`config.mk`:
```
export PLATFORM = ihp-sg13g2
export DESIGN_NAME = repeated_sub_divider
export DESIGN_NICKNAME = d
export VERILOG_FILES = /design/src/rtl/divider_pkg.sv /design/src/rtl/rsd_datapath.sv /design/src/rtl/repeated_sub_divider.sv
export SDC_FILE = /design/constraint.sdc
export NUM_CORES = 1
export LEC_CHECK = 0
export ABC_AREA = 1
export BUFFER_PORTS_ARGS = -buffer_cell sg13g2_buf_2
export CAP_MARGIN = 0
export CORE_MARGIN = 20
export CORE_UTILIZATION = 55
export CTS_CLUSTER_SIZE = 6
export DETAILED_ROUTE_END_ITERATION = 7
export PLACE_DENSITY = 0.77
export SYNTH_ARGS = -nofsm -noshare
export SYNTH_HDL_FRONTEND = slang
export SYNTH_SLANG_ARGS = --single-unit
```
`constraint.sdc`:
```
create_clock -name clock -period 1.7 [get_ports clock]
set_input_delay 0.34 -clock clock [delete_from_list [all_inputs] [get_ports clock]]
set_output_delay 0.34 -clock clock [all_outputs]
set_load 0.01 [all_outputs]
```
`src/rtl/divider_pkg.sv`:
```
// ----------------------------------------------------------------------------
// divider_pkg
//   Shared definitions for the repeated-subtraction divider:
//     - state_t         : FSM state encoding (IDLE=0, CHECK=1, SUB=2, DONE=3)
//     - DEFAULT_WIDTH   : default operand/result width
//     - CYCLE_COUNT_WIDTH / sat_inc : width and saturating increment for the
//       optional cycle counter (REPEATED_SUB_DIVIDER_CYCLE_COUNT_EN)
// ----------------------------------------------------------------------------
package divider_pkg;

    localparam int DEFAULT_WIDTH     = 8;
    localparam int CYCLE_COUNT_WIDTH = 16;

    typedef enum logic [1:0] {
        IDLE  = 2'd0,
        CHECK = 2'd1,
        SUB   = 2'd2,
        DONE  = 2'd3
    } state_t;

    // Increment that sticks at all-ones instead of wrapping.
    function automatic logic [CYCLE_COUNT_WIDTH-1:0] sat_inc(
        input logic [CYCLE_COUNT_WIDTH-1:0] value
    );
        if (value == {CYCLE_COUNT_WIDTH{1'b1}}) begin
            return value;
        end
        return value + CYCLE_COUNT_WIDTH'(1);
    endfunction

endpackage

```
`src/rtl/rsd_datapath.sv`:
```
// ----------------------------------------------------------------------------
// rsd_datapath
//   Working registers of the repeated-subtraction divider: remainder R,
//   divisor D and quotient Q, plus the subtractor, the R>=D comparator and
//   the D==0 detect. Driven by strobes from the controlling FSM.
//
//   Ports
//     clock, reset    : rising-edge clock, asynchronous active-low reset
//     load            : R<=dividend, D<=divisor, Q<=0
//     sub             : R<=R-D, Q<=Q+1
//     clear           : R, D, Q <= 0
//     dividend/divisor: operands, used only with load
//     r, q            : current remainder / quotient
//     r_ge_d          : R >= D (unsigned)
//     d_zero          : D == 0
//   Strobe priority: load > sub > clear.
// ----------------------------------------------------------------------------
module rsd_datapath
    import divider_pkg::*;
#(
    parameter int WIDTH = DEFAULT_WIDTH
) (
    input  logic             clock,
    input  logic             reset,
    input  logic             load,
    input  logic             sub,
    input  logic             clear,
    input  logic [WIDTH-1:0] dividend,
    input  logic [WIDTH-1:0] divisor,
    output logic [WIDTH-1:0] r,
    output logic [WIDTH-1:0] q,
    output logic             r_ge_d,
    output logic             d_zero
);

    localparam logic [WIDTH-1:0] ONE = WIDTH'(1);

    logic [WIDTH-1:0] r_reg;
    logic [WIDTH-1:0] d_reg;
    logic [WIDTH-1:0] q_reg;

    always_ff @(posedge clock or negedge reset) begin
        if (!reset) begin
            r_reg <= '0;
            d_reg <= '0;
            q_reg <= '0;
        end else if (load) begin
            r_reg <= dividend;
            d_reg <= divisor;
            q_reg <= '0;
        end else if (sub) begin
            r_reg <= r_reg - d_reg;
            q_reg <= q_reg + ONE;
        end else if (clear) begin
            r_reg <= '0;
            d_reg <= '0;
            q_reg <= '0;
        end
    end

    assign r      = r_reg;
    assign q      = q_reg;
    assign r_ge_d = (r_reg >= d_reg);
    assign d_zero = (d_reg == '0);

endmodule

```
`src/rtl/repeated_sub_divider.sv`:
```
// ----------------------------------------------------------------------------
// repeated_sub_divider
//   Unsigned divider by repeated subtraction. A start in IDLE captures the
//   operands; the FSM then alternates CHECK/SUB until R < D (or D == 0) and
//   publishes the result with a one-cycle done pulse in DONE.
//   Latency from accepting edge to DONE entry: 2q+1 edges (1 for zero-divide).
//
//   Ports
//     clock, reset      : rising-edge clock, asynchronous active-low reset
//     start             : request; accepted only in IDLE
//     dividend, divisor : operands, sampled on the accepting edge
//     busy              : high in CHECK, SUB, DONE
//     done              : high exactly while in DONE
//     quotient          : result (all ones on divide by zero)
//     remainder         : result (dividend on divide by zero)
//     div_by_zero       : divide-by-zero flag for the last result
//     cycles            : (only with REPEATED_SUB_DIVIDER_CYCLE_COUNT_EN)
//                         edges from accepting edge to DONE entry, saturating
// ----------------------------------------------------------------------------
module repeated_sub_divider
    import divider_pkg::*;
#(
    parameter int WIDTH = DEFAULT_WIDTH
) (
    input  logic             clock,
    input  logic             reset,
    input  logic             start,
    input  logic [WIDTH-1:0] dividend,
    input  logic [WIDTH-1:0] divisor,
    output logic             busy,
    output logic             done,
    output logic [WIDTH-1:0] quotient,
    output logic [WIDTH-1:0] remainder,
    output logic             div_by_zero
`ifdef REPEATED_SUB_DIVIDER_CYCLE_COUNT_EN
    ,
    output logic [CYCLE_COUNT_WIDTH-1:0] cycles
`endif
);

    state_t state_reg;
    state_t state_next;

    logic load;
    logic sub;
    logic clear;
    logic finish;     // this edge enters DONE
    logic zero_div;   // the entry into DONE is a divide-by-zero

    logic [WIDTH-1:0] r;
    logic [WIDTH-1:0] q;
    logic             r_ge_d;
    logic             d_zero;

    logic [WIDTH-1:0] quotient_reg;
    logic [WIDTH-1:0] remainder_reg;
    logic             div_by_zero_reg;

    rsd_datapath #(
        .WIDTH (WIDTH)
    ) u_datapath (
        .clock    (clock),
        .reset    (reset),
        .load     (load),
        .sub      (sub),
        .clear    (clear),
        .dividend (dividend),
        .divisor  (divisor),
        .r        (r),
        .q        (q),
        .r_ge_d   (r_ge_d),
        .d_zero   (d_zero)
    );

    always_ff @(posedge clock or negedge reset) begin
        if (!reset) begin
            state_reg <= IDLE;
        end else begin
            state_reg <= state_next;
        end
    end

    always_comb begin
        state_next = state_reg;
        load       = 1'b0;
        sub        = 1'b0;
        clear      = 1'b0;
        finish     = 1'b0;
        zero_div   = 1'b0;
        case (state_reg)
            IDLE: begin
                if (start) begin
                    load       = 1'b1;
                    state_next = CHECK;
                end else begin
                    // Park the working registers at zero between divisions.
                    clear = 1'b1;
                end
            end
            CHECK: begin
                if (d_zero) begin
                    finish     = 1'b1;
                    zero_div   = 1'b1;
                    state_next = DONE;
                end else if (r_ge_d) begin
                    state_next = SUB;
                end else begin
                    finish     = 1'b1;
                    state_next = DONE;
                end
            end
            SUB: begin
                sub        = 1'b1;
                state_next = CHECK;
            end
            DONE: begin
                state_next = IDLE;
            end
            default: begin
                state_next = IDLE;
            end
        endcase
    end

    // On divide by zero no SUB has run, so R still holds the captured dividend.
    always_ff @(posedge clock or negedge reset) begin
        if (!reset) begin
            quotient_reg    <= '0;
            remainder_reg   <= '0;
            div_by_zero_reg <= 1'b0;
        end else if (finish) begin
            quotient_reg    <= zero_div ? {WIDTH{1'b1}} : q;
            remainder_reg   <= r;
            div_by_zero_reg <= zero_div;
        end
    end

    assign busy        = (state_reg != IDLE);
    assign done        = (state_reg == DONE);
    assign quotient    = quotient_reg;
    assign remainder   = remainder_reg;
    assign div_by_zero = div_by_zero_reg;

`ifdef REPEATED_SUB_DIVIDER_CYCLE_COUNT_EN
    // count_reg holds the edges elapsed since the accepting edge; the DONE
    // entry edge itself is added when latching into cycles_reg.
    logic [CYCLE_COUNT_WIDTH-1:0] count_reg;
    logic [CYCLE_COUNT_WIDTH-1:0] cycles_reg;

    always_ff @(posedge clock or negedge reset) begin
        if (!reset) begin
            count_reg  <= '0;
            cycles_reg <= '0;
        end else begin
            if (load) begin
                count_reg <= '0;
            end else if (state_reg == CHECK || state_reg == SUB) begin
                count_reg <= sat_inc(count_reg);
            end
            if (finish) begin
                cycles_reg <= sat_inc(count_reg);
            end
        end
    end

    assign cycles = cycles_reg;
`endif

endmodule

```
`ihp-sg13g2_excerpts/config.mk`:
```
# Some lines of ihp-sg13g2/config.mk
# The design's config.mk overrides what is set with ?=.
export DONT_USE_CELLS += \
sg13g2_lgcp_1 \
sg13g2_sighold \
sg13g2_slgcp_1 \
sg13g2_dfrbp_2
export MIN_ROUTING_LAYER    ?= Metal2
export MAX_ROUTING_LAYER    ?= Metal5
```
`ihp-sg13g2_excerpts/tech.lef`:
```
# Some lines of ihp-sg13g2/lef/sg13g2_tech.lef
LAYER Metal2
  TYPE ROUTING ;
  DIRECTION VERTICAL ;
  PITCH 0.48 ;
  WIDTH 0.20 ;
END Metal2
LAYER Metal3
  TYPE ROUTING ;
  DIRECTION HORIZONTAL ;
  PITCH 0.42 ;
  WIDTH 0.20 ;
END Metal3
LAYER Metal4
  TYPE ROUTING ;
  DIRECTION VERTICAL ;
  PITCH 0.48 ;
  WIDTH 0.20 ;
END Metal4
LAYER Metal5
  TYPE ROUTING ;
  DIRECTION HORIZONTAL ;
  PITCH 0.42 ;
  WIDTH 0.20 ;
END Metal5
# Some lines of ihp-sg13g2/lef/sg13g2_stdcell.lef
SITE CoreSite
  CLASS CORE ;
  SIZE 0.48 BY 3.78 ;
END CoreSite
```
`ihp-sg13g2_excerpts/setRC.tcl`:
```
# Some lines of ihp-sg13g2/setRC.tcl
# Resistance in kohm and capacitance in pF, per um of wire. Final timing uses extracted values instead.
set_layer_rc -layer Metal2 -resistance 2.53519E-03 -capacitance 1.69121E-04
set_layer_rc -layer Metal3 -resistance 1.54329E-03 -capacitance 1.82832E-04
set_layer_rc -layer Metal4 -resistance 6.31424E-04 -capacitance 1.66454E-04
set_layer_rc -layer Metal5 -resistance 6.84051E-04 -capacitance 8.57431E-05
set_wire_rc -signal -resistance 2.07259E-03 -capacitance 1.73072E-04
set_wire_rc -clock -resistance 2.48603E-03 -capacitance 1.44812E-04
```
`ihp-sg13g2_excerpts/cells.lib`:
```
/* Parts of the Liberty data used for synthesis and timing (excerpt, values as in the source).
   Cells: for some kinds of gate, the type with the most total area after synthesis of run 1. Some
   cells of the worst setup path after synthesis of run 1 are included. Some of that path's arcs
   have their delay table, with only the index points near the path's slews and loads. Other cells,
   attributes and tables are omitted. */
/* ihp-sg13g2/lib/sg13g2_stdcell_typ_1p20V_25C.lib */
library (sg13g2_stdcell_typ_1p20V_25C) {
  delay_model : table_lookup;
  capacitive_load_unit (1,pf);
  leakage_power_unit : "1pW";
  time_unit : "1ns";
  voltage_unit : "1V";
  nom_temperature : 25;
  nom_voltage : 1.2;
  operating_conditions (sg13g2_stdcell_typ_1p20V_25C) {
    process : 1;
    temperature : 25;
    voltage : 1.2;
  }
  lu_table_template (TIMING_DELAY_7x7ds1) {
    variable_1 : input_net_transition;
    variable_2 : total_output_net_capacitance;
  }
  cell (sg13g2_dfrbpq_1) {
    area : 48.9888;
    cell_leakage_power : 510.516;
    pin (Q) {
      direction : "output";
      function : "IQ";
      max_capacitance : 0.3;
      timing () {
        related_pin : "CLK";
        timing_sense : non_unate;
        timing_type : rising_edge;
        cell_rise (TIMING_DELAY_7x7ds1) {
          index_1 ("0.0186, 0.0966");
          index_2 ("0.001, 0.0234");
          values ( \
            "0.156312, 0.221556", \
            "0.193883, 0.259702" \
          );
        }
      }
    }
    pin (CLK) {
      direction : "input";
      capacitance : 0.00276968;
    }
    pin (D) {
      direction : "input";
      capacitance : 0.00141962;
    }
    pin (RESET_B) {
      direction : "input";
      capacitance : 0.00508666;
    }
    ff (IQ,IQN) {
      clear : "RESET_B'";
      clocked_on : "CLK";
      next_state : "D";
    }
  }
  cell (sg13g2_inv_1) {
    area : 5.4432;
    cell_leakage_power : 63.0032;
    pin (Y) {
      direction : "output";
      function : "!(A)";
      max_capacitance : 0.3;
    }
    pin (A) {
      direction : "input";
      capacitance : 0.00286745;
    }
  }
  cell (sg13g2_inv_4) {
    area : 10.8864;
    pin (Y) {
      direction : "output";
      function : "!(A)";
      max_capacitance : 1.2;
      timing () {
        related_pin : "A";
        timing_sense : negative_unate;
        timing_type : combinational;
        cell_fall (TIMING_DELAY_7x7ds1) {
          index_1 ("0.0186, 0.0966");
          index_2 ("0.001, 0.0936");
          values ( \
            "0.0162646, 0.0721143", \
            "0.0319803, 0.117677" \
          );
        }
      }
    }
    pin (A) {
      direction : "input";
      capacitance : 0.0112211;
    }
  }
  cell (sg13g2_nand2_1) {
    area : 7.2576;
    cell_leakage_power : 81.2456;
    pin (Y) {
      direction : "output";
      function : "!(A*B)";
      max_capacitance : 0.3;
    }
    pin (A) {
      direction : "input";
      capacitance : 0.00288593;
    }
    pin (B) {
      direction : "input";
      capacitance : 0.00297812;
    }
  }
  cell (sg13g2_nand2_2) {
    area : 10.8864;
    pin (Y) {
      direction : "output";
      function : "!(A*B)";
      max_capacitance : 0.6;
      timing () {
        related_pin : "A";
        timing_sense : negative_unate;
        timing_type : combinational;
        cell_rise (TIMING_DELAY_7x7ds1) {
          index_1 ("0.0186, 0.0966");
          index_2 ("0.001, 0.0468");
          values ( \
            "0.0204448, 0.0866931", \
            "0.0389719, 0.129352" \
          );
        }
      }
    }
    pin (A) {
      direction : "input";
      capacitance : 0.00559162;
    }
    pin (B) {
      direction : "input";
      capacitance : 0.00571313;
    }
  }
  cell (sg13g2_nor2_2) {
    area : 10.8864;
    pin (Y) {
      direction : "output";
      function : "!(A+B)";
      max_capacitance : 0.3;
      timing () {
        related_pin : "B";
        timing_sense : negative_unate;
        timing_type : combinational;
        cell_rise (TIMING_DELAY_7x7ds1) {
          index_1 ("0.0186, 0.0966");
          index_2 ("0.001, 0.0234");
          values ( \
            "0.0310609, 0.0993172", \
            "0.0515849, 0.133242" \
          );
        }
      }
    }
    pin (A) {
      direction : "input";
      capacitance : 0.00580332;
    }
    pin (B) {
      direction : "input";
      capacitance : 0.00560432;
    }
  }
  cell (sg13g2_o21ai_1) {
    area : 9.072;
    cell_leakage_power : 126.64;
    pin (Y) {
      direction : "output";
      function : "!((A1+A2)*B1)";
      max_capacitance : 0.3;
      timing () {
        related_pin : "A1";
        timing_sense : negative_unate;
        timing_type : combinational;
        cell_fall (TIMING_DELAY_7x7ds1) {
          index_1 ("0.0186, 0.0966");
          index_2 ("0.001, 0.0234");
          values ( \
            "0.0463427, 0.141384", \
            "0.0732122, 0.176555" \
          );
        }
      }
    }
    pin (A1) {
      direction : "input";
      capacitance : 0.00337155;
    }
    pin (A2) {
      direction : "input";
      capacitance : 0.0033406;
    }
    pin (B1) {
      direction : "input";
      capacitance : 0.00320963;
    }
  }
}
```
# After elaboration in Yosys (flattened, before gate mapping)
# Cells that the tools add are included.
# word_totals
regBits	43
latchBits	0
ram_bits	0
romBits	0
input_bits	19
mem_count	0
# classes
add_sub_neg	2
n_mul	0
div	0
n_lt_le_gt_ge	1
n_eq_ne	5
n_shift	0
n_mux	22
bitwise	0
reduce_logical	6
# ops
operator	count
2-to-1 mux 8 bit	8
2-to-1 mux 1 bit	12
adder 8 x 1 -> 8 bit (second input constant)	1
greater-or-equal comparator 8 bit	1
zero test 8 bit	1
case mux 2 bit (4 select lines)	1
subtractor 8 bit	1
equality test 2 bit (second input constant)	2
!= test 2 bit (second input constant)	2
nonzero test 2 bit	2
nonzero test 3 bit	1
equality test 2 x 1 -> 1 bit (second input constant)	1
zero test 2 bit	1
2-to-1 mux 2 bit	1
AND reduction 2 bit	1

# Logic depth before layout (Yosys ltp)
# Gate-level depths: netlist of run 1.
# depth
word_depth	5
ltp_mapped	17

# By module
# From an unflattened synthesis of run 1, not the netlist that was laid out.
# hier_totals
hier_cells	287
hier_area_um2	4114.9
# by_module_without_submodules
mod	n_inst	cells_each	area_per_inst_um2	seq_area_each_um2
rsd_datapath	1	183	2474.7	1175.7
repeated_sub_divider	1	104	1640.2	930.8

# Worst setup path after synthesis of run 1
# OpenSTA, ideal clock, no wires.
# synth_path
path_type	flip-flop to flip-flop
from	register u_datapath.d_reg[0]
to	register quotient_reg[0] (netlist: quotient[0])
setup_time_ps	125
arrival_ps	1332
required_ps	1575
setup_slack_ps	243
stages_incl_launch_ff	18
cell_sequence	dfrbpq_1 -> inv_4 -> nor2_2 -> o21ai_1 -> nand2_2 -> nand2_2 -> nand2_2 -> nand2_2 -> nand2_2 -> nand2_2 -> nand2_2 -> nand3_1 -> nand3_1 -> buf_4 -> nand2_2 -> buf_8 -> nand2_2 -> nand3_1
# synth_between
elab_chain_cells	4
# synth_rtl
element	line_no	text
start: declaration	rsd_datapath.sv:39	logic [WIDTH-1:0] d_reg;
start signal: assignment	rsd_datapath.sv:49	d_reg <= divisor;
greater-or-equal comparator 8 bit or zero test 8 bit (tied branches)	rsd_datapath.sv:63, rsd_datapath.sv:64	
2-to-1 mux 1 bit, on equally long branches	repeated_sub_divider.sv:105, repeated_sub_divider.sv:101	
2-to-1 mux 1 bit, on equally long branches	repeated_sub_divider.sv:101, repeated_sub_divider.sv:90	
2-to-1 mux 1 bit or 2-to-1 mux 8 bit (tied branches)	repeated_sub_divider.sv:90, repeated_sub_divider.sv:132	
end signal: assignment	repeated_sub_divider.sv:132	quotient_reg <= zero_div ? {WIDTH{1'b1}} : q;
end: declaration	repeated_sub_divider.sv:55	logic [WIDTH-1:0] quotient_reg;
# Several ways; a longest one is shown, not always the timed one.
# A chain may end at the register's enable or synchronous reset.

# Worst setup path after layout of run 1
# layout_path
from	register u_datapath.d_reg[0]
to	register remainder_reg[2] (netlist: remainder[2])
# layout_between
elab_chain_cells	4
# layout_rtl
element	line_no	text
greater-or-equal comparator 8 bit	rsd_datapath.sv:63	assign r_ge_d = (r_reg >= d_reg);
2-to-1 mux 1 bit	repeated_sub_divider.sv:105	end else if (r_ge_d) begin
2-to-1 mux 1 bit (*)	repeated_sub_divider.sv:101	if (d_zero) begin
2-to-1 mux 1 bit (*)	repeated_sub_divider.sv:90	case (state_reg)
end signal: assignment	repeated_sub_divider.sv:133	remainder_reg <= r;
end: declaration	repeated_sub_divider.sv:56	logic [WIDTH-1:0] remainder_reg;
# Mark *: on every way between the ends. The rest lies on a longest branch, timed or not.

# Use of the excerpt's cells after synthesis of run 1
# synth_cell_usage
cell	count	total_area_um2
dfrbpq_1	43	2106.5
nand2_1	57	413.7
o21ai_1	25	226.8
nand2_2	17	185.1
inv_1	28	152.4
nor2_2	2	21.8
inv_4	1	10.9
other types (17)	87	832.8
all cells	260	3949.9

# Worst setup path after synthesis of run 1, arc by arc
# OpenSTA, ideal clock, no wires.
# synth_launch
path_type	flip-flop to flip-flop
launch_clock_arrival_ns	0.0000
# synth_path_arcs
cell	pins	edges	input_slew_ns	output_load_pF	cell_delay_ns
dfrbpq_1	CLK -> Q	rise -> rise	0.0000	0.0175	0.1954
inv_4	A -> Y	rise -> fall	0.0805	0.0087	0.0354
nor2_2	B -> Y	fall -> rise	0.0233	0.0131	0.0695
o21ai_1	A1 -> Y	rise -> fall	0.0730	0.0118	0.1138
nand2_2	A -> Y	fall -> rise	0.0912	0.0057	0.0468
nand2_2	A -> Y	rise -> fall	0.0387	0.0118	0.0582
nand2_2	A -> Y	fall -> rise	0.0503	0.0057	0.0357
nand2_2	A -> Y	rise -> fall	0.0386	0.0118	0.0582
nand2_2	A -> Y	fall -> rise	0.0502	0.0057	0.0357
nand2_2	A -> Y	rise -> fall	0.0386	0.0118	0.0582
nand2_2	A -> Y	fall -> rise	0.0502	0.0088	0.0409
nand3_1	A -> Y	rise -> fall	0.0445	0.0085	0.0995
nand3_1	A -> Y	fall -> rise	0.0969	0.0039	0.0600
buf_4	A -> X	rise -> rise	0.0475	0.0290	0.1093
nand2_2	A -> Y	rise -> fall	0.0467	0.0338	0.1128
buf_8	A -> X	fall -> fall	0.1203	0.0497	0.1254
nand2_2	A -> Y	fall -> rise	0.0373	0.0029	0.0279
nand3_1	A -> Y	rise -> fall	0.0268	0.0014	0.0492
# synth_capture
arrival_ns	1.3318
required_ns	1.5752
setup_slack_ns	0.2434

==> metrics, run 1 <==
Slew Viols, Final 0; Setup TNS Final 0 ps; post-synthesis cell area 3950 µm²; clk buf depth 2; DP Area 4340 µm²; average size of a mapped cell 15.2 µm²; CTS tree built; average routed wire per standard cell 21.6 µm; Least-Margin Pin Slew 267 ps; Tap Cells 0; GP Congestion 0.501; Worst EP arrival 1620 ps; CORE AREA 6710 µm²; Die W 125 µm; GRT Util Overall 6.55%; register bit total from synthesis 43; fmax 663 MHz; DRT Metal2 WL 3530 µm; critical path launch point type flip-flop; Power Dens Cells 839 nW/µm²; max_cap viols 0; Ports 38; Yosys top cell area share 53.3%; Antenna Nets Post-Route 0; Die Y 125 µm; fin nets 341; Slew Limit Headroom 89.4%; clk root buf buf_4; Initial DRC Count 67; Post-synth top cells 57 x nand2_1, 43 x dfrbpq_1, 38 x nand3_1, 28 x inv_1, 25 x o21ai_1; post-route cell area 4510 µm²; die area 15,600 µm²; ys flop type dfrbpq_1; Cell Chain, Critical Path inv_4 > nor2_2 > o21ai_1 > nand2_2 > nand2_2 > nand2_2 > nand2_2 > nand2_2 > nand2_2 > nand2_2 > nand3_1 > nand3_1 > nand2_2 > nand2_2 > buf_2 > nand2_1 > nand2_1; Cells after DPL 310; cell with the most instances after synthesis nand2_1; # rows 21; status finished, final reports clean; post-DP HPWL 5670 µm; DRC Markers 0; P&R area growth vs syn 14.2%; clock sinks 43; kind of critical path reg -> reg; Synth area leader dfrbpq_1; CP max-delay cell dfrbpq_1; Syn Nets 279; worst vdd ir 18.9 mV; library cells used by synthesis 24; clock skew 2.70 ps; I/O Buffers 37; register area share after synthesis 53.3%; Metal4 wire len 53 µm; Fin. Hold Viols 0; Worst Setup End Kind flip-flop; vias per cell 5.63; crit-path max cell delay 230 ps; CP Max Fanout 6; first-pass GRT wire length 11,500 µm; GRT Residual Overflow 0; Lkg Pwr 0.158 µW; vias in the first global route 1,973; via count 1,830; CTS clk-pin slew, worst paths 40 ps; Final min period 1510 ps; Warnings, synthesis 1; Routed Metal3 length 3430 µm; CTS buffer count 9; Clock Latency Late Sink 230 ps; ant diodes 0; max-fanout violation count 0; RSZ-0062 raised after global routing false; # setup viols final 0; final WL 7010 µm; most frequent CP cell nand2_2; top cells by area, synth dfrbpq_1 53%, nand2_1 10%, nand3_1 8.7%; Initial DRT Pass Iterations 4; Hold WC Path Type in -> reg; initial antenna violation count 0; period utilization 88.7%; share of layout cells above drive strength 1 21.5%; worst path required time 1810 ps; initial core utilization 58.9%; final cell count without fillers 325; H-tree levels 3; cells after synthesis 260; largest net degree at the start of global routing 9; # fillers 350
placed cells by master (no fill, tap or decap), drive strengths merged:
cell type | netlist | routed
nand4 | 1 | 1
dfrbpq | 43 | 43
xnor2 | 4 | 4
nor4 | 2 | 2
nand3 | 38 | 38
a22oi | 1 | 1
nor3 | 3 | 3
inv | 30 | 35
nor2 | 14 | 14
nor2b | 3 | 3
a21oi | 9 | 9
nand2 | 74 | 74
nand3b | 2 | 2
buf | 8 | 68
o21ai | 25 | 25
nand2b | 2 | 2
and3 | 1 | 1
metal layers:
layer	track usage, %	vias up	part of all wire, %
Metal1	-	1009	-
Metal4	0	0	0.76
Metal2	14.8	805	50
Metal5	0	-	0
Metal3	11.7	16	49
timing repair:
action	CTS	global route
setup endpoints to repair	0	5
resized for setup	0	2
hold buffers	0	0
setup buffers	0	1
report_power, final:
part,internal [µW],switching (µW)
Combinational,503,805
Clock,203,221
Sequential,1890,165
cells by family (layout without fill, tap and decap cells):
kind of cell | Yosys count | in the layout | synth area share (%)
compound gates | 35 | 35 | 8.08
xor+xnor | 4 | 4 | 1.47
buf+inv | 38 | 103 | 6.75
flops | 43 | 43 | 53.3
simple gates | 140 | 140 | 30.4
final cells by class:
type	instances	area [µm²]	share of cell area (%)
clock buffers	9	131	2.90
repair buffers	59	499	11.1
multi-input cells	179	1580	35.0
flip-flops and latches	43	2110	46.7
inverters	30	171	3.78
clock inverters	5	27.2	0.603
through the flow:
stage | utilization, % | hold slack [ps] | total power, µW | worst slack, ps
after floorplan | - | 278 | 2980 | 243
after detailed placement | 64.7 | 290 | 3370 | 179
after global routing | 67.3 | 253 | 4040 | 7.93
after global placement | 64.7 | 287 | 3330 | 240
final | 67.3 | 274 | 3780 | 193
after CTS | 67.1 | 266 | 3790 | 161
critical path, delay by kind of cell, from the launching register on:
| family | cells | cell delay [ps] |
|---|---|---|
| AND/OR/NAND/NOR | 14 | 900 |
| flip-flops | 1 | 230 |
| buffers and inverters | 2 | 160 |
| AO/OA/AOI/OAI | 1 | 110 |
path summary, 6_finish.rpt:
path	start	to	slack [ps]	depth (start not counted)
min reg2reg	remainder[6]	remainder[6]	300	2
max reg2reg	u_datapath.d_reg[0]	remainder[2]	190	17
min	divisor[6]	u_datapath.d_reg[6]	270	3
max in group asynchronous	reset	quotient[4]	910	3
max	u_datapath.d_reg[0]	remainder[2]	190	17
min in group asynchronous	reset	state_reg[0]	360	1
No activity file was read; power rests on OpenSTA's default activity.
==> run 2, diff against run 1 <==
Settings changed: ABC_AREA 1 to default, CORE_ASPECT_RATIO from default to 0.5, PLACE_DENSITY 0.77 to 0.76.
==> metrics, run 2 <==
DRC Markers 0 (unchanged); kind of critical path reg -> reg; Worst EP arrival 1660 ps (+40 ps); postcts setup bufs 0 (unchanged); worst path required time 1810 ps (about the same); cells after synthesis 278 (+6.9%); # resized after CTS 0 (unchanged); # fillers 343 (-2.0%); Synth area leader dfrbpq_1; post-synthesis cell area 4300 µm² (+9.0%); largest net degree at the start of global routing 9 (unchanged); register area share after synthesis 49.0% (-4.4 points); reg2reg end remainder[4]; P_int 2810 µW (+8.5%); H-tree levels 3 (unchanged); via count 2,095 (+14%); register bit total from synthesis 43 (unchanged); vias per cell 6.22 (+10%); Sw Pwr 1330 µW (+12%); CTS buffer count 9 (unchanged); Lkg Pwr 0.165 µW (+4.8%); r2r startpoint u_datapath.r[0]; Hold Path Depth 3 (unchanged); clock sinks 43 (unchanged); Routed Metal3 length 3710 µm (+8.0%); cell count of the worst reg-to-reg path 7 (-10); Ports 38 (unchanged); Setup TNS Final 0 ps (unchanged); critical path launch point type flip-flop; Clock Latency Late Sink 230 ps (about the same); P&R area growth vs syn 12.4%; Die W 165 µm (+32%); average size of a mapped cell 15.5 µm² (+1.9%); fmax 649 MHz (-2.2%); ant diodes 0 (unchanged); Seq pwr share 52.8% (-1.4 points); status finished, final reports clean; library cells used by synthesis 29 (+21%); r2r setup slk 160 ps (-30 ps); DRT Metal2 WL 3920 µm (+11%); final WL 7800 µm (+11%); CORE AREA 7080 µm² (+5.5%); GRT Util Overall 6.52% (-0.031 points); Slew Limit Headroom 90.6% (+1.3 points); Worst Setup EP remainder[4]; # rows 15 (-29%); share of layout cells above drive strength 1 15.1% (-6.4 points); Warnings, synthesis 1 (unchanged); clk buf depth 2 (unchanged); I/O Buffers 37 (unchanged); Slew Viols, Final 0 (unchanged); GRT Residual Overflow 0 (unchanged); Clk network pwr share 10.3% (-0.9 points); Sw Share 32.1% (+0.66 points); first-pass GRT wire length 12,500 µm (+9.0%); critical path startpoint u_datapath.r[0]; Die Y 103 µm (-18%); die area 16,900 µm² (+8.8%); Worst Setup End Kind flip-flop; Worst Setup Slack, final 158 ps (-34.4 ps); most frequent cells in the layout 43 x dfrbpq_1, 38 x buf_2, 36 x o21ai_1; average routed wire per standard cell 23.2 µm (+7.3%); CTS clk-pin slew, worst paths 50 ps (about the same); Least-Margin Pin Slew 235 ps (-31.8 ps); Comb pwr share 36.8% (+2.2 points); # hold bufs at CTS 0 (unchanged); Final min period 1540 ps (+34.4 ps); initial core utilization 60.8% (+1.9 points); post-route cell area 4840 µm² (+7.2%); commonest non-fill, non-tap cell in the layout dfrbpq_1; Power Dens Cells 857 nW/µm² (+2.2%); RSZ-0062 raised after global routing false; CTS tree built; GP Congestion 0.506 (+0.92%); Tap Cells 0 (unchanged); Hold WC Path Type in -> reg; Antenna Nets Post-Route 0 (unchanged); Fin. Hold Viols 0 (unchanged); Initial DRT Pass Iterations 4 (unchanged); Initial DRC Count 132 (+97%); max-fanout violation count 0 (unchanged); worst vdd ir 14.3 mV (-24%); Syn Nets 297 (+6.5%); fin nets 353 (+3.5%); Post-synth top cells 43 x dfrbpq_1, 36 x o21ai_1, 32 x nand2_1, 29 x inv_1, 18 x a21oi_1; top cells by area, synth dfrbpq_1 49%, o21ai_1 7.6%, nand2_1 5.4%; CP Max Fanout 8 (+2); clk root buf buf_4; post-place setup slack 165 ps (-14.0 ps); Metal4 wire len 182 µm (+240%); DP Area 4680 µm² (+7.7%); period utilization 90.7% (+2.0 points); cell with the most instances after synthesis dfrbpq_1; max_cap viols 0 (unchanged); post-DP HPWL 6200 µm (+9.4%); Yosys top cell area share 49.0% (-4.4 points); clock skew 8.17 ps (+5.47 ps); # setup viols final 0 (unchanged); initial antenna violation count 0 (unchanged); ys flop type dfrbpq_1; vias in the first global route 2,038 (+3.3%)
run 2: cell types whose count changed after synthesis, moves of 8 or more:
cell | before | now
buf_1 | 4 | 12
o21ai_1 | 25 | 36
nand2_1 | 57 | 32
nand2_2 | 17 | 1
mux2_1 | 0 | 12
a21o_1 | 0 | 10
a22oi_1 | 1 | 13
nand3_1 | 38 | 6
and2_1 | 0 | 8
a21oi_1 | 9 | 18
run 2: power by group through the flow:
stage / Combinational [µW] / Sequential (µW) / Clock (µW)
2_1_floorplan: 1100 / 2150 / 0
3_3_place_gp: 1460 / 2190 / 0
3_5_place_dp: 1520 / 2210 / 0
4_1_cts: 1520 / 2190 / 442
5_1_grt: 1700 / 2230 / 477
6_report: 1530 / 2190 / 429
run 2: cells by family (layout without fill, tap and decap cells):
kind of cell	Yosys count	count (layout)	share of synthesized area [%]
mux	12	12	5.06
compound gates	81	81	19.0
simple gates	92	92	18.3
flops	43	43	49.0
xor+xnor	6	6	2.02
buf+inv	44	103	6.66
run 2: through the flow:
stage	total power (µW)	util [%]	hold slack, ps	cells
floorplan	3250	-	270	278
global placement	3660	66.1	284	323
detailed placement	3730	66.1	287	323
CTS	4150	68.3	269	337
global route	4410	68.4	262	337
finish	4150	68.4	277	337
run 2: routing by layer:
layer	up-vias	global-route usage [%]	part of all wire (%)
Metal5	-	0	0
Metal4	0	0	2.3
Metal3	54	11.5	47
Metal2	940	14.8	50
Metal1	1101	-	-
run 2: critical path: stages, from the launching register on:
cell and delay [ps]:
dfrbpq_1 190, nand2b_2 150, a221oi_1 210, or4_2 180
a21oi_2 60, o21ai_1 150, a21o_1 280, mux2_1 210
run 2: worst min-delay path by stage:
stage                    start                  end  slack (ps)
4_1_cts             divisor[5]  u_datapath.d_reg[5]         270
2_1_floorplan  u_datapath.r[0]      u_datapath.r[0]         270
5_1_grt             divisor[7]  u_datapath.d_reg[7]         260
3_5_place_dp   u_datapath.r[0]      u_datapath.r[0]         290
3_3_place_gp   u_datapath.r[0]      u_datapath.r[0]         280
6_report            divisor[5]  u_datapath.d_reg[5]         280
run 2: cell type report:
cell class / instances / area, µm² / area share, %
flip-flops and latches: 43 / 2110 / 43.5
multi-input cells: 191 / 1910 / 39.5
repair buffers: 60 / 504 / 10.4
inverters: 29 / 158 / 3.26
clock buffers: 9 / 131 / 2.70
clock inverters: 5 / 27.2 / 0.563
==> run 3, diff against run 2 <==
Clock period 1.7 ns to 1.9 ns, I/O delays scaled along.
==> metrics, run 3 (synthesis gave the netlist of run 2 again) <==
status finished, final reports clean; kind of critical path reg -> reg; CTS clk-pin slew, worst paths 40 ps (about the same); Die Y 103 µm (unchanged); I/O Buffers 37 (unchanged); initial core utilization 60.8% (unchanged); DRT Metal2 WL 4050 µm (+3.4%); Final min period 1640 ps (+94.7 ps); P_int 2510 µW (-11%); Initial DRT Pass Iterations 4 (unchanged); CP Max Fanout 8 (unchanged); GP Congestion 0.510 (+0.75%); worst hold slack 296 ps (+19.3 ps); GRT Util Overall 6.54% (+0.018 points); # rows 15 (unchanged); fin nets 352 (-0.28%); DRC Markers 0 (unchanged); initial antenna violation count 0 (unchanged); vias in the first global route 2,082 (+2.2%); post-DP HPWL 6280 µm (+1.2%); Slew Viols, Final 0 (unchanged); DP Area 4670 µm² (-0.12%); Power Dens Cells 767 nW/µm² (-10%); # hold bufs at CTS 0 (unchanged); post-layout util 68.3% (-0.10 points); share of layout cells above drive strength 1 15.2% (+0.045 points); register area 2110 µm² (unchanged); Routed Metal3 length 3830 µm (+3.3%); Sw Pwr 1200 µW (-10%); Seq pwr share 52.9% (about the same); H-tree levels 3 (unchanged); Slew Limit Headroom 89.9% (-0.68 points); most frequent cells in the layout 43 x dfrbpq_1, 38 x buf_2, 36 x o21ai_1; RSZ-0062 raised after global routing false; Lkg Pwr 0.168 µW (+1.4%); GRT Residual Overflow 0 (unchanged); # fillers 345 (+0.58%); # resized after CTS 0 (unchanged); fmax 611 MHz (-5.8%); Worst EP arrival 1750 ps (+90 ps); Metal4 wire len 151 µm (-17%); clock skew 7.90 ps (-0.274 ps); die area 16,900 µm² (unchanged); Least-Margin Pin Slew 252 ps (+17.1 ps); via count 2,068 (-1.3%); period utilization 86.1% (-4.6 points); max-fanout violation count 0 (unchanged); total power 3710 µW (-11%); clk buf depth 2 (unchanged); Die W 165 µm (unchanged); post-route cell area 4830 µm² (-0.15%); CORE AREA 7080 µm² (unchanged); critical path launch point type flip-flop; ant diodes 0 (unchanged); Clock Latency Late Sink 230 ps (about the same); Multi-input gate area 1910 µm² (unchanged); Tap Cells 0 (unchanged); commonest non-fill, non-tap cell in the layout dfrbpq_1; clk root buf buf_4; average routed wire per standard cell 23.9 µm (+3.2%); Fin. Hold Viols 0 (unchanged); max_cap viols 0 (unchanged); Ports 38 (unchanged); vias per cell 6.15 (-0.99%); # setup viols final 0 (unchanged); Initial DRC Count 128 (-3.0%); final WL 8030 µm (+2.9%); Clk network pwr share 10.5% (+0.2 points); P&R area growth vs syn 12.2%; CTS buffer count 9 (unchanged); worst path required time 2010 ps (+200 ps); first-pass GRT wire length 12,800 µm (+2.2%); Antenna Nets Post-Route 0 (unchanged); Hold WC Path Type reg -> reg; postcts setup bufs 0 (unchanged); Setup TNS Final 0 ps (unchanged); worst vdd ir 9.71 mV (-32%); CTS tree built; clock sinks 43 (unchanged); Worst Setup End Kind flip-flop; Sw Share 32.3% (+0.13 points); largest net degree at the start of global routing 9 (unchanged); Comb pwr share 36.6% (-0.2 points); r2r setup slk 260 ps (+110 ps)
[run 3: power groups by stage]
stage	Combinational, µW	Sequential (µW)	Clock, µW
floorplan	980	1930	0
global placement	1310	1960	0
detailed placement	1350	1980	0
CTS	1350	1960	397
global route	1500	2000	428
finish	1360	1960	388
[run 3: metal layers]
| layer | up-vias | track usage (%) | part of all wire, % |
|---|---|---|---|
| Metal1 | 1101 | - | - |
| Metal2 | 924 | 15.1 | 50 |
| Metal3 | 43 | 11.4 | 48 |
| Metal4 | 0 | 0.0530 | 1.9 |
| Metal5 | - | 0 | 0 |
[run 3: final cells by class]
type / count / area share, %
timing repair buffer: 59 / 10.3
clock inverter: 5 / 0.563
sequential: 43 / 43.6
multi-input combinational: 191 / 39.6
clock buffer: 9 / 2.70
inverter: 29 / 3.27
[run 3: critical path, stage by stage, from the launching register on]
cell and delay, ps:
dfrbpq_1 230, nand2b_2 110, a221oi_1 190, or4_2 170, a21oi_2 60, o21ai_1 240
a21o_1 310, mux2_1 210
[run 3: metrics by stage]
step           setup WS (ps)  cells
2_1_floorplan            598    278
5_1_grt                  139    336
3_3_place_gp             388    322
6_report                 263    336
3_5_place_dp             266    322
4_1_cts                  265    336
[run 3: path summary, 6_finish.rpt]
kind / start / endpoint / cells after the start
worst max register to register: u_datapath.d_reg[0] / remainder[3] / 7
worst max-delay path: u_datapath.d_reg[0] / remainder[3] / 7
max in group asynchronous: reset / quotient[2] / 3
worst min register to register: u_datapath.r[0] / u_datapath.r[0] / 2
min in group asynchronous: reset / remainder[2] / 1
worst min-delay path: u_datapath.r[0] / u_datapath.r[0] / 2
